==> config.mk <==
export PLATFORM = asap7
export DESIGN_NAME = fetch_pc_unit
export DESIGN_NICKNAME = d
export VERILOG_FILES = /design/src/rtl/fetch_pkg.sv /design/src/rtl/branch_track_pipe.sv /design/src/rtl/fetch_pc_unit.sv
export SDC_FILE = /design/constraint.sdc
export NUM_CORES = 1
export LEC_CHECK = 0
export ABC_AREA = 1
export ABC_CLOCK_PERIOD_IN_PS = 700
export BUFFER_PORTS_ARGS = -buffer_cell BUFx4_ASAP7_75t_R
export CAP_MARGIN = 20
export CORE_MARGIN = 1
export CORE_UTILIZATION = 50
export CORNER = TC
export CTS_CLUSTER_SIZE = 30
export DETAILED_ROUTE_END_ITERATION = 10
export GPL_TIMING_DRIVEN = 0
export PLACE_DENSITY = 0.79
export SLEW_MARGIN = 10
export SYNTH_ARGS = -nofsm -noshare
export SYNTH_HDL_FRONTEND = slang
export SYNTH_SLANG_ARGS = --single-unit
==> constraint.sdc <==
# times in ps, capacitances in fF
create_clock -name clk -period 700 [get_ports clk]
set_clock_uncertainty 15 [all_clocks]
set_input_delay 140 -clock clk [delete_from_list [all_inputs] [get_ports clk]]
set_output_delay 140 -clock clk [all_outputs]
set_load 5 [all_outputs]
==> src/rtl/fetch_pkg.sv <==
// Shared types and constants for the fetch-stage PC sequencer.
package fetch_pkg;

    localparam int XLEN = 32;
    localparam logic [XLEN-1:0] INSTR_BYTES = 32'd4;

    typedef struct packed {
        logic            valid;
        logic            pred;
        logic [XLEN-1:0] fallthrough;
    } track_entry_t;

endpackage

==> src/rtl/branch_track_pipe.sv <==
// Shift register carrying predicted-branch records from decode down to MEM.
module branch_track_pipe
    import fetch_pkg::*;
#(
    parameter int DEPTH = 2
) (
    input  logic         clk,
    input  logic         rst,
    input  logic         stall,
    input  logic         clear,
    input  logic         tail_inv,
    input  track_entry_t entry_in,
    output track_entry_t tail
);

    track_entry_t stage [DEPTH];

    always_ff @(posedge clk or posedge rst) begin
        if (rst) begin
            for (int i = 0; i < DEPTH; i++) begin
                stage[i] <= '0;
            end
        end else if (clear) begin
            for (int i = 0; i < DEPTH; i++) begin
                stage[i].valid <= 1'b0;
            end
        end else if (!stall) begin
            // A resolved tail shifts out here, so tail_inv needs no action.
            stage[0] <= entry_in;
            for (int i = 1; i < DEPTH; i++) begin
                stage[i] <= stage[i-1];
            end
        end else if (tail_inv) begin
            stage[DEPTH-1].valid <= 1'b0;
        end
    end

    assign tail = stage[DEPTH-1];

endmodule

==> src/rtl/fetch_pc_unit.sv <==
// Fetch PC sequencer: predicted redirect, MEM-stage mispredict recovery, statistics.
module fetch_pc_unit
    import fetch_pkg::*;
#(
    parameter logic [31:0] RESET_PC   = 32'h0000_0000,
    parameter int          PIPE_DEPTH = 2,
    parameter int          CNT_W      = 16
) (
    input  logic             clk,
    input  logic             rst,
    input  logic             stall,
    input  logic             branch_decode_sig,
    input  logic             prediction,
    input  logic [31:0]      branch_addr,
    input  logic [31:0]      decode_pc,
    input  logic             branch_mem_sig,
    input  logic             actual_branch_decision,
    input  logic [31:0]      actual_target,
    output logic [31:0]      pc,
    output logic             flush,
    output logic [CNT_W-1:0] branch_count,
    output logic [CNT_W-1:0] mispredict_count,
    output logic             track_err
);

    track_entry_t dec_entry;
    track_entry_t tail;
    logic         mispredict;
    logic [31:0]  pc_next;

    assign dec_entry.valid       = branch_decode_sig;
    assign dec_entry.pred        = prediction;
    assign dec_entry.fallthrough = decode_pc + INSTR_BYTES;

    branch_track_pipe #(
        .DEPTH (PIPE_DEPTH)
    ) u_track (
        .clk      (clk),
        .rst      (rst),
        .stall    (stall),
        .clear    (mispredict),
        .tail_inv (branch_mem_sig),
        .entry_in (dec_entry),
        .tail     (tail)
    );

    assign mispredict = branch_mem_sig & tail.valid & (tail.pred != actual_branch_decision);
    assign flush      = mispredict;

    always_comb begin
        pc_next = pc + INSTR_BYTES;
        if (mispredict) begin
            pc_next = actual_branch_decision ? actual_target : tail.fallthrough;
        end else if (stall) begin
            pc_next = pc;
        end else if (branch_decode_sig && prediction) begin
            pc_next = branch_addr;
        end
    end

    always_ff @(posedge clk or posedge rst) begin
        if (rst) begin
            pc <= RESET_PC;
        end else begin
            pc <= pc_next;
        end
    end

    // Statistics saturate rather than wrap so the debug readout never looks small.
    always_ff @(posedge clk or posedge rst) begin
        if (rst) begin
            branch_count     <= '0;
            mispredict_count <= '0;
            track_err        <= 1'b0;
        end else begin
            if (branch_mem_sig && (branch_count != '1)) begin
                branch_count <= branch_count + 1'b1;
            end
            if (mispredict && (mispredict_count != '1)) begin
                mispredict_count <= mispredict_count + 1'b1;
            end
            if (branch_mem_sig && !tail.valid) begin
                track_err <= 1'b1;
            end
        end
    end

endmodule

* Word level (Yosys, flattened, before mapping)
Cells that the tools add are included.
** Storage, ports and cells
- Flip-flop bits (word level) :: 133
- Logic and storage cells :: 38
- Bits of input ports :: 103
** Operators by class
- Muxes and demuxes :: 9
- Eq/ne operators :: 5
- Bitwise logic cells :: 4
- Reductions and logical operators :: 6
- Add/subtract/negate cells :: 4
** Operator list (number)
- 32-bit two-way mux :: 4
- 32-bit by 3-bit adder with 32-bit output, second input constant :: 2
- 34-bit two-way mux :: 1
- 16-bit by 1-bit adder with 16-bit output, second input constant :: 2
- 16-bit != test, second input constant :: 2
- 1-bit logical AND :: 4
- 1-bit two-way mux :: 4
- 3-bit by 1-bit != test with 1-bit output, second input constant :: 1
- 1-bit AND :: 2
- 2-bit by 1-bit != test with 1-bit output, second input constant :: 1
- 1-bit NOT :: 2
- 2-bit AND reduction :: 1
- 1-bit logical NOT :: 1
- 1-bit != test :: 1

* Longest topological paths before layout
Gate-level depths: netlist of the first run.
- Word-level depth :: 4
- Mapped depth :: 9
- Mapped depth without buffers :: 9

* By module
A second synthesis of the first run with hierarchy kept.
** Second synthesis, totals
- Cells, all modules :: 1081
- Area total of the unflattened synthesis :: 144.342 um2
** By module, submodules not included
- fetch_pc_unit :: area an instance 91.154 um2, cells each 741, sequential area each 24.640 um2, times used 1
- branch_track_pipe :: area an instance 53.188 um2, cells each 340, sequential area each 25.777 um2, times used 1

* Least setup slack after synthesis of the first run
No wires, ideal clock.
- Path type :: input -> output
- Start point :: input port branch_mem_sig
- End point :: output port flush
- Buffers on the path :: 2
- Path slack :: 274.3 ps
- Stages on the path :: 4
- Arrival :: 270.7 ps
- Required time :: 545.0 ps
- Cell sequence :: BUFx2 NAND3x2 INVx2 BUFx2
** Between the ends
- Word-level cells in the longest chain between the ends :: 2
** Ends and longest elaborated chain
- start: declaration :: RTL line fetch_pc_unit.sv:16 : input logic branch_mem_sig,
- 1-bit AND (2 in a row) :: RTL line fetch_pc_unit.sv:47 : assign mispredict = branch_mem_sig & tail.valid & (tail.pred != actual_branch_decision);
- end: declaration :: RTL line fetch_pc_unit.sv:20 : output logic flush,
Every way passes these cells.

* Final worst setup path of the first run
- Start point :: input port actual_branch_decision
- End point :: output port flush
** Between the ends
- Word-level cells in the longest chain between the ends :: 2
** Ends and longest elaborated chain
- start: declaration :: RTL line fetch_pc_unit.sv:17 : input logic actual_branch_decision,
- 1-bit != test :: RTL line fetch_pc_unit.sv:47
- 1-bit AND :: RTL line fetch_pc_unit.sv:47
Every way passes these cells.

==> results of run 1 <==
-- power by group --
group / total [uW] / internal (uW) / switching [uW]
Combinational: 344 / 148 / 196
Sequential: 296 / 244 / 52.1
Clock: 224 / 123 / 101
Total: 864 / 515 / 349
-- layer usage --
layer  track usage  wire length [um]
M7               0                 0
M6               0                 0
M5          0.0455               175
M4          0.0217               301
M3           0.225              1500
M2           0.256              1050
-- layout make-up --
class                      instances  area share
tie                              133      0.0352
clock buffer                      20      0.0233
buffer                            46      0.0227
tap                              120      0.0212
timing repair buffer             169       0.108
inverter                         107      0.0298
clock inverter                    12     0.00829
sequential                       133       0.305
multi-input combinational        694       0.446
-- sequential cells by signal, indices dropped and copies added (netlist names) --
| signal | cells |
|---|---|
| pc | 32 |
| mispredict_count | 16 |
| u_track.stage | 34 |
| track_err | 1 |
| branch_count | 16 |
| u_track.tail | 34 |
-- through the flow --
stage	cells	worst slack [ps]
after floorplan	1113	186
after detailed placement	1402	199
after global placement	1400	62.7
after CTS	1434	198
after global routing	1434	187
final	1434	198
-- critical path: stages --
cell and delay (ps):
BUFx4 21, XNOR2x2 39, NAND3x2 24, INVx2 27, BUFx2 46, BUFx4 44
-- final timing paths --
| kind | startpoint | endpoint | slack [ps] | cells after the start |
|---|---|---|---|---|
| setup / recovery | actual_branch_decision | flush | 198 | 6 |
| hold / removal | u_track.stage[64] | u_track.tail[30] | 36 | 1 |
| setup reg to reg | mispredict_count[1] | mispredict_count[10] | 383 | 9 |
| hold reg to reg | u_track.stage[64] | u_track.tail[30] | 36 | 1 |
| max in group asynchronous | rst | u_track.tail[24] | 508 | 3 |
| min in group asynchronous | rst | mispredict_count[1] | 59 | 2 |
-- kinds of logic (layout without fill, tap and decap cells) --
group	after synthesis	count (layout)	synth area share
compound gates	310	310	0.254
flops	133	133	0.379
other cells	1	133	0.000329
simple gates	344	344	0.253
xor+xnor	40	40	0.0483
buf+inv	153	354	0.0650
-- cell usage after synthesis, types with 7 or more instances --
library cell  count  area (um2)
NAND2x1         104        9.10
BUFx2            33        2.41
OR3x1            11       0.962
INVx1            95        4.16
AO21x1          112        9.80
BUFx3             8       0.700
OAI21x1         116        13.5
AOI22x1          26        3.79
INVx2            11       0.642
AND4x1           23        2.35
NOR2x1          128        11.2
DFFASRHQNx1     133        50.4
OA21x2           16        1.63
AOI21x1          29        3.38
NOR2x2            9        1.31
NAND3x1           7        1.12
AND2x2           18        1.57
AND3x1           17        1.49
XOR2x2           37        5.93
==> results.ini, run 1 <==
[routing]
drt_iter0_drc=221
drtPass1Iterations=3
vias=9970
viasPerCell=6.95
drc=0
routed_wl_um=3030
final_antenna_net_count=0
wire_per_inst_um=2.11

[cells_and_area]
final_common_cell=BUFx4
syn_to_final_growth_pct=24.4
final_util=0.628
num_antenna_cells=0
multi_input_area_um2=73.8
final_cell_mix=168 x BUFx4, 133 x DFFASRHQNx1, 133 x TIEHIx1
num-fill-cells=1467
fin_area_um2=165
drive_above_1_share=0.276
nets=1404
ff_latch_area_um2=50.4

[timing]
drv_slew=0
fin_setup_tns_ps=0
post-route-min-period_ps=502
max_slew_margin=0.712
whs_ps=36.4
fin_crit_sh=0.718
fmax_mhz=1990
finalSetupViolCount=0
rsz0062_at_grt=false
finalHoldViolCount=0
worst_pin_slew_ps=92.2

[clocking]
cts_setup_buffers=0
cts_resized=0
root_buffer=BUFx4
clock_path_buffers=2
tritoncts=built
clkTransAtPathRegs_ps=16
holdBufCountCts=0
cts_buffers=17
htreeDepth=4
insertion_delay_ps=90
cts_sinks=133

[floorplan]
core-area_um2=263
floorplan.die_area_um2=335
die_h_um=18.3
start_util=0.505
die_w_um=18.3
rows=60
pin_count=169

[critical_path]
path_max_fanout=10
crit_arrival_ps=347
setup.worst_path.start_class=input pin
endpoint_kind=output port
critical_path_class=in2out
required_ps=545

[synthesis]
ys_ff_latch=133
synthesis.yosys.warnings=1
synth.avg_cell_area_um2=0.135
synth-main-ff-cell=DFFASRHQNx1
ys_seq_area_frac=0.379
synth.distinct_cells=36
synthCells=981
syn_area_um2=133
ys_async_sr_fraction=1.00

[place]
placed_cell_area_um2=160
hpwlAfterDp_um=2480
io_buffers=167
place_congestion=0.564

[global_routing]
overflow=0
grt_start_max_net_pins=54
grt_pass1_vias=9458
grt_pass1_wl_um=4840
track_usage=0.111

[power_and_ir_drop]
power_uw=864
powerDensity_nw_per_um2=5230
ir_drop_mv=3.37
leakagePower_uw=0.118

[run]
maxCapViolCount=0

[min_path]
hp-class=reg2reg

[status]
status=finished clean

(Power assumes the default switching activity.)
==> run 2, diff against run 1 <==
--- a/config.mk
+++ b/config.mk
@@ -5,8 +5,8 @@
 export SDC_FILE = /design/constraint.sdc
 export NUM_CORES = 1
 export LEC_CHECK = 0
-export ABC_AREA = 1
-export ABC_CLOCK_PERIOD_IN_PS = 700
+export ABC_AREA = 0
+export ABC_CLOCK_PERIOD_IN_PS = 475
 export BUFFER_PORTS_ARGS = -buffer_cell BUFx4_ASAP7_75t_R
 export CAP_MARGIN = 20
 export CORE_MARGIN = 1
@@ -15,7 +15,7 @@
 export CTS_CLUSTER_SIZE = 30
 export DETAILED_ROUTE_END_ITERATION = 10
 export GPL_TIMING_DRIVEN = 0
-export PLACE_DENSITY = 0.79
+export PLACE_DENSITY = 0.8
 export SLEW_MARGIN = 10
 export SYNTH_ARGS = -nofsm -noshare
 export SYNTH_HDL_FRONTEND = slang
==> constraint.sdc (replaced) <==
# times in ps, capacitances in fF
create_clock -name clk -period 475 [get_ports clk]
set_clock_uncertainty 15 [all_clocks]
set_input_delay 95 -clock clk [delete_from_list [all_inputs] [get_ports clk]]
set_output_delay 95 -clock clk [all_outputs]
set_load 5 [all_outputs]
==> results.ini, run 2 <==
[clocking]
cts_buffers=17
root_buffer=BUFx4
tritoncts=built
clkTransAtPathRegs_ps=15
clock_path_buffers=2
htreeDepth=4
cts_sinks=133
holdBufCountCts=0
insertion_delay_ps=85

[global_routing]
overflow=0
grt_use_m3=0.219
grt_pass1_vias=8510
m2_usage=0.265
track_usage=0.114
grt_most_used_layer=M2
grt_util_m4=0.0339
grt_start_max_net_pins=55
grt_pass1_wl_um=4390

[synthesis]
synth_compound_area_frac=0.216
synth_commonest_cells=133 x DFFASRHQNx1, 86 x INVx1, 65 x AND3x1, 64 x AO21x1
synthTopCellsByArea=DFFASRHQNx1 43%, AND3x1 4.8%, AO21x1 4.7%, AOI21x1 4.6%, XNOR2x2 3.7%
synth_comb_area_leader=simple AND/OR/NAND/NOR gates
synthAdderAreaFrac=0
synthesis.yosys.warnings=1
ys_async_sr_fraction=1.00
syn_area_um2=118
synth-main-ff-cell=DFFASRHQNx1
ys_ff_latch=133
synth-simple-area-share=0.237
synth_most_common_cell=DFFASRHQNx1
ys_seq_area_frac=0.426
synth-xor-area-share=0.0556
synthCells=837
synth_top_cell_area_share=0.426
synth_top_area_cell=DFFASRHQNx1
synth.avg_cell_area_um2=0.141
synth.distinct_cells=38

[place]
place_congestion=0.605
io_buffers=165
placed_cell_area_um2=145
hpwlAfterDp_um=2230

[routing]
drc=0
vias=9295
final_antenna_net_count=0
routed_wl_um=2840
drtPass1Iterations=4
wire_per_inst_um=2.22
drt_iter0_drc=201
viasPerCell=7.26

[floorplan]
floorplan.die_area_um2=302
rows=56
die_w_um=17.4
core-area_um2=232
pin_count=169
start_util=0.510
die_h_um=17.4

[timing]
fin_crit_sh=0.976
worst_pin_slew_ps=81.8
rsz0062_at_grt=false
max_slew_margin=0.744
drv_slew=0
fmax_mhz=2160
post-route-min-period_ps=464
finalHoldViolCount=0
finalSetupViolCount=0

[cells_and_area]
multi_input_area_um2=60.2
num-fill-cells=1248
num_antenna_cells=0
syn_to_final_growth_pct=27.3
fin_area_um2=151
ff_latch_area_um2=50.4
final_util=0.649
drive_above_1_share=0.353
nets=1258
final_common_cell=BUFx4
final_cell_mix=166 x BUFx4, 133 x DFFASRHQNx1, 133 x TIEHIx1

[critical_path]
slowest_stage=DFFASRHQNx1
r2r-start=pc[2]
cp_slowest_stage_delay_ps=73
setup.worst_path.start_class=register
crit_arrival_ps=354
critical_path_class=reg2out
reg2regPathDepth=7
crit_chain=XOR2x2 -> OR3x2 -> INVx3 -> BUFx2 -> BUFx4
r2r-end=pc[23]
path_max_fanout=10
endpoint_kind=output port
reg2reg_setup_slack_ps=132
required_ps=365

[status]
status=finished clean

[power_and_ir_drop]
power_uw=1290
leakagePower_uw=0.109
powerDensity_nw_per_um2=8580
ir_drop_mv=3.79

[min_path]
hp-class=in2async

[run]
maxCapViolCount=0

-- run 2: worst max-delay path by stage --
stage	startpoint	endpoint	slack [ps]
finish	u_track.tail[32]	flush	11
global route	u_track.tail[32]	flush	0.3
CTS	u_track.tail[32]	flush	9
floorplan	rst	branch_count[0]	6
global placement	rst	pc[22]	-117
detailed placement	branch_mem_sig	flush	36
-- run 2: logic make-up (layout without fill, tap and decap cells) --
family                    Yosys count  in the layout
AOI/OAI and AO/OA                 223            223
xor gates and xnor gates           41             41
buffers and inverters             136            335
DFF                               133            133
other                               1            133
and+or+nand+nor                   303            303
-- run 2: report_power, final --
group          internal, uW  switching (uW)  leakage [uW]
registers               392            78.4        0.0243
logic                   234             243        0.0773
clock network           203             141       0.00755
total                   828             463         0.109
-- run 2: critical path: cells and delay by family, from the launching register on --
family | cells | cell delay, ps
XOR/XNOR | 1 | 42
flip-flops | 1 | 73
AND/OR/NAND/NOR | 1 | 52
buffers and inverters | 3 | 100
-- run 2: cell type report --
cell class / instances / share of cell area
plain buffers: 49 / 0.0250
clock buffers: 24 / 0.0302
clock inverters: 8 / 0.00629
inverters: 87 / 0.0258
multi-input cells: 567 / 0.400
flip-flops and latches: 133 / 0.335
well taps: 112 / 0.0217
tie cells: 133 / 0.0386
repair buffers: 167 / 0.118
-- run 2: per-layer routing --
| layer | vias to the layer above | wire [um] |
|---|---|---|
| M7 | - | 0 |
| M6 | 0 | 0 |
| M5 | 0 | 163 |
| M4 | 121 | 373 |
| M3 | 780 | 1350 |
| M2 | 4969 | 958 |
| M1 | 3425 | - |
-- run 2: stage by stage --
step | worst slack [ps] | hold slack [ps] | setup TNS [ps] | std cells
floorplan | 6.36 | 40.0 | 0 | 969
global placement | -117 | 42.2 | -14657 | 1246
detailed placement | 35.8 | 43.0 | 0 | 1248
CTS | 9.11 | 13.9 | 0 | 1280
global route | 0.307 | 10.9 | 0 | 1280
finish | 11.3 | 14.1 | 0 | 1280
-- run 2: repair_timing --
item,CTS,global route
setup buffers,0,0
setup endpoints to repair,1,0
resized for setup,2,0
==> run 3, diff against run 2 <==
--- a/config.mk
+++ b/config.mk
@@ -9,13 +9,16 @@
 export ABC_CLOCK_PERIOD_IN_PS = 475
 export BUFFER_PORTS_ARGS = -buffer_cell BUFx4_ASAP7_75t_R
 export CAP_MARGIN = 20
+export CELL_PAD_IN_SITES_DETAIL_PLACEMENT = 0
+export CELL_PAD_IN_SITES_GLOBAL_PLACEMENT = 1
+export CORE_ASPECT_RATIO = 1.5
 export CORE_MARGIN = 1
-export CORE_UTILIZATION = 50
+export CORE_UTILIZATION = 45
 export CORNER = TC
 export CTS_CLUSTER_SIZE = 30
 export DETAILED_ROUTE_END_ITERATION = 10
 export GPL_TIMING_DRIVEN = 0
-export PLACE_DENSITY = 0.8
+export PLACE_DENSITY = 0.88
 export SLEW_MARGIN = 10
 export SYNTH_ARGS = -nofsm -noshare
 export SYNTH_HDL_FRONTEND = slang
==> results.ini, run 3 (synthesized netlist as in run 2, its figures left out) <==
[critical_path]
critical_path_class=reg2out
path_max_fanout=10
endpoint_kind=output port
setup.worst_path.start_class=register
slowest_stage=DFFASRHQNx1
required_ps=365
crit_arrival_ps=349
cp_slowest_stage_delay_ps=68
crit_chain=XOR2x2 -> OR3x2 -> INVx2 -> BUFx2 -> BUFx4

[floorplan]
rows=73
pin_count=169
floorplan.die_area_um2=333
die_h_um=21.9
die_w_um=15.2
start_util=0.455
core-area_um2=260

[run]
maxCapViolCount=0

[timing]
post-route-min-period_ps=459
rsz0062_at_grt=false
max_slew_margin=0.723
finalSetupViolCount=0
drv_slew=0
fin_crit_sh=0.966
fmax_mhz=2180
worst_pin_slew_ps=88.7
finalHoldViolCount=0
setup_ws_ps=16.1

[min_path]
hp-class=in2async

[clocking]
cts_sinks=133
htreeDepth=4
root_buffer=BUFx4
holdBufCountCts=0
clock_path_buffers=2
cts_buffers=17
insertion_delay_ps=86
tritoncts=built
clkTransAtPathRegs_ps=15

[power_and_ir_drop]
switchingPower_uw=454
sw_frac_of_total=0.355
powerDensity_nw_per_um2=8450
power_uw=1280
comb_power_share=0.376
leakagePower_uw=0.109
ir_drop_mv=2.98
power_frac_seq=0.367
power.internal_uw=824
pwr-share-clk=0.258

[routing]
drc=0
viasPerCell=6.89
drt_iter0_drc=197
final_antenna_net_count=0
drtPass1Iterations=4
vias=9073
wl_m3_um=1590
wire_per_inst_um=2.23
routed_wl_um=2940
top_layer=M5
wl_m4_um=282
drt-m2-wl_um=906

[global_routing]
track_usage=0.109
grt_pass1_vias=8638
overflow=0
grt_pass1_wl_um=4550
grt_start_max_net_pins=53

[place]
place_congestion=0.583
hpwlAfterDp_um=2390
placedCellCount=1282
post-place-ws_ps=30.3
io_buffers=165
placed_cell_area_um2=146

[cells_and_area]
syn_to_final_growth_pct=28.0
final_common_cell=BUFx4
final_util=0.583
final_cell_mix=166 x BUFx4, 133 x DFFASRHQNx1, 133 x TIEHIx1
fin_area_um2=151
num_antenna_cells=0
nets=1261
drive_above_1_share=0.354
final_cells=1316

[status]
status=finished clean

## run 3: cell count changes in the layout (fill, tap and decap cells not counted), sizes merged
cell     before  now
BUF         240  244
INV          94   93
CKINVDC       1    0
## run 3: layout make-up
cell class	instances	area, um2
clock buffer	25	4.52
clock inverter	6	0.496
sequential	133	50.4
tie	133	5.82
fill	1467	108
multi-input combinational	567	60.2
tap	146	4.26
inverter	87	3.86
buffer	49	3.76
timing repair buffer	170	18.0
## run 3: power by group through the flow
stage | Sequential, uW | Clock (uW) | Combinational, uW
after floorplan | 465 | 0 | 337
after global placement | 476 | 0 | 473
after detailed placement | 475 | 0 | 479
after CTS | 469 | 332 | 480
after global routing | 474 | 341 | 500
final | 468 | 329 | 480
## run 3: timing repair
action                     4_1_cts  5_1_grt
setup buffers                    1        2
resized for setup                1        0
setup endpoints to repair        1        1
## run 3: per-stage QoR
stage / hold slack, ps / setup TNS [ps]
after detailed placement: 42.4 / 0
after global placement: 42.2 / -15101
after global routing: 13.0 / 0
after CTS: 10.8 / 0
after floorplan: 40.0 / 0
final: 13.8 / 0
## run 3: path summary, 6_finish.rpt
path | end | startpoint | cells after the start | slack (ps)
max | flush | u_track.tail[32] | 5 | 16
min | u_track.stage[38] | rst | 2 | 14
max reg2reg | pc[31] | pc[2] | 7 | 126
min reg2reg | u_track.stage[39] | u_track.stage[39] | 1 | 42
max in group asynchronous | pc[30] | rst | 4 | 297
min in group clk | u_track.stage[35] | decode_pc[1] | 2 | 26
## run 3: worst max-delay path: cells and delay by family, from the launching register on
family,cells,cell delay [ps]
and+or+nand+nor,1,51
DFF,1,68
xor gates and xnor gates,1,40
buffers and inverters,3,95
## run 3: layer usage
| metal | vias to the layer above | track usage |
|---|---|---|
| M4 | 118 | 0.0295 |
| M5 | 0 | 0.0422 |
| M1 | 3430 | - |
| M6 | 0 | 0 |
| M3 | 546 | 0.242 |
| M2 | 4979 | 0.217 |
| M7 | - | 0 |
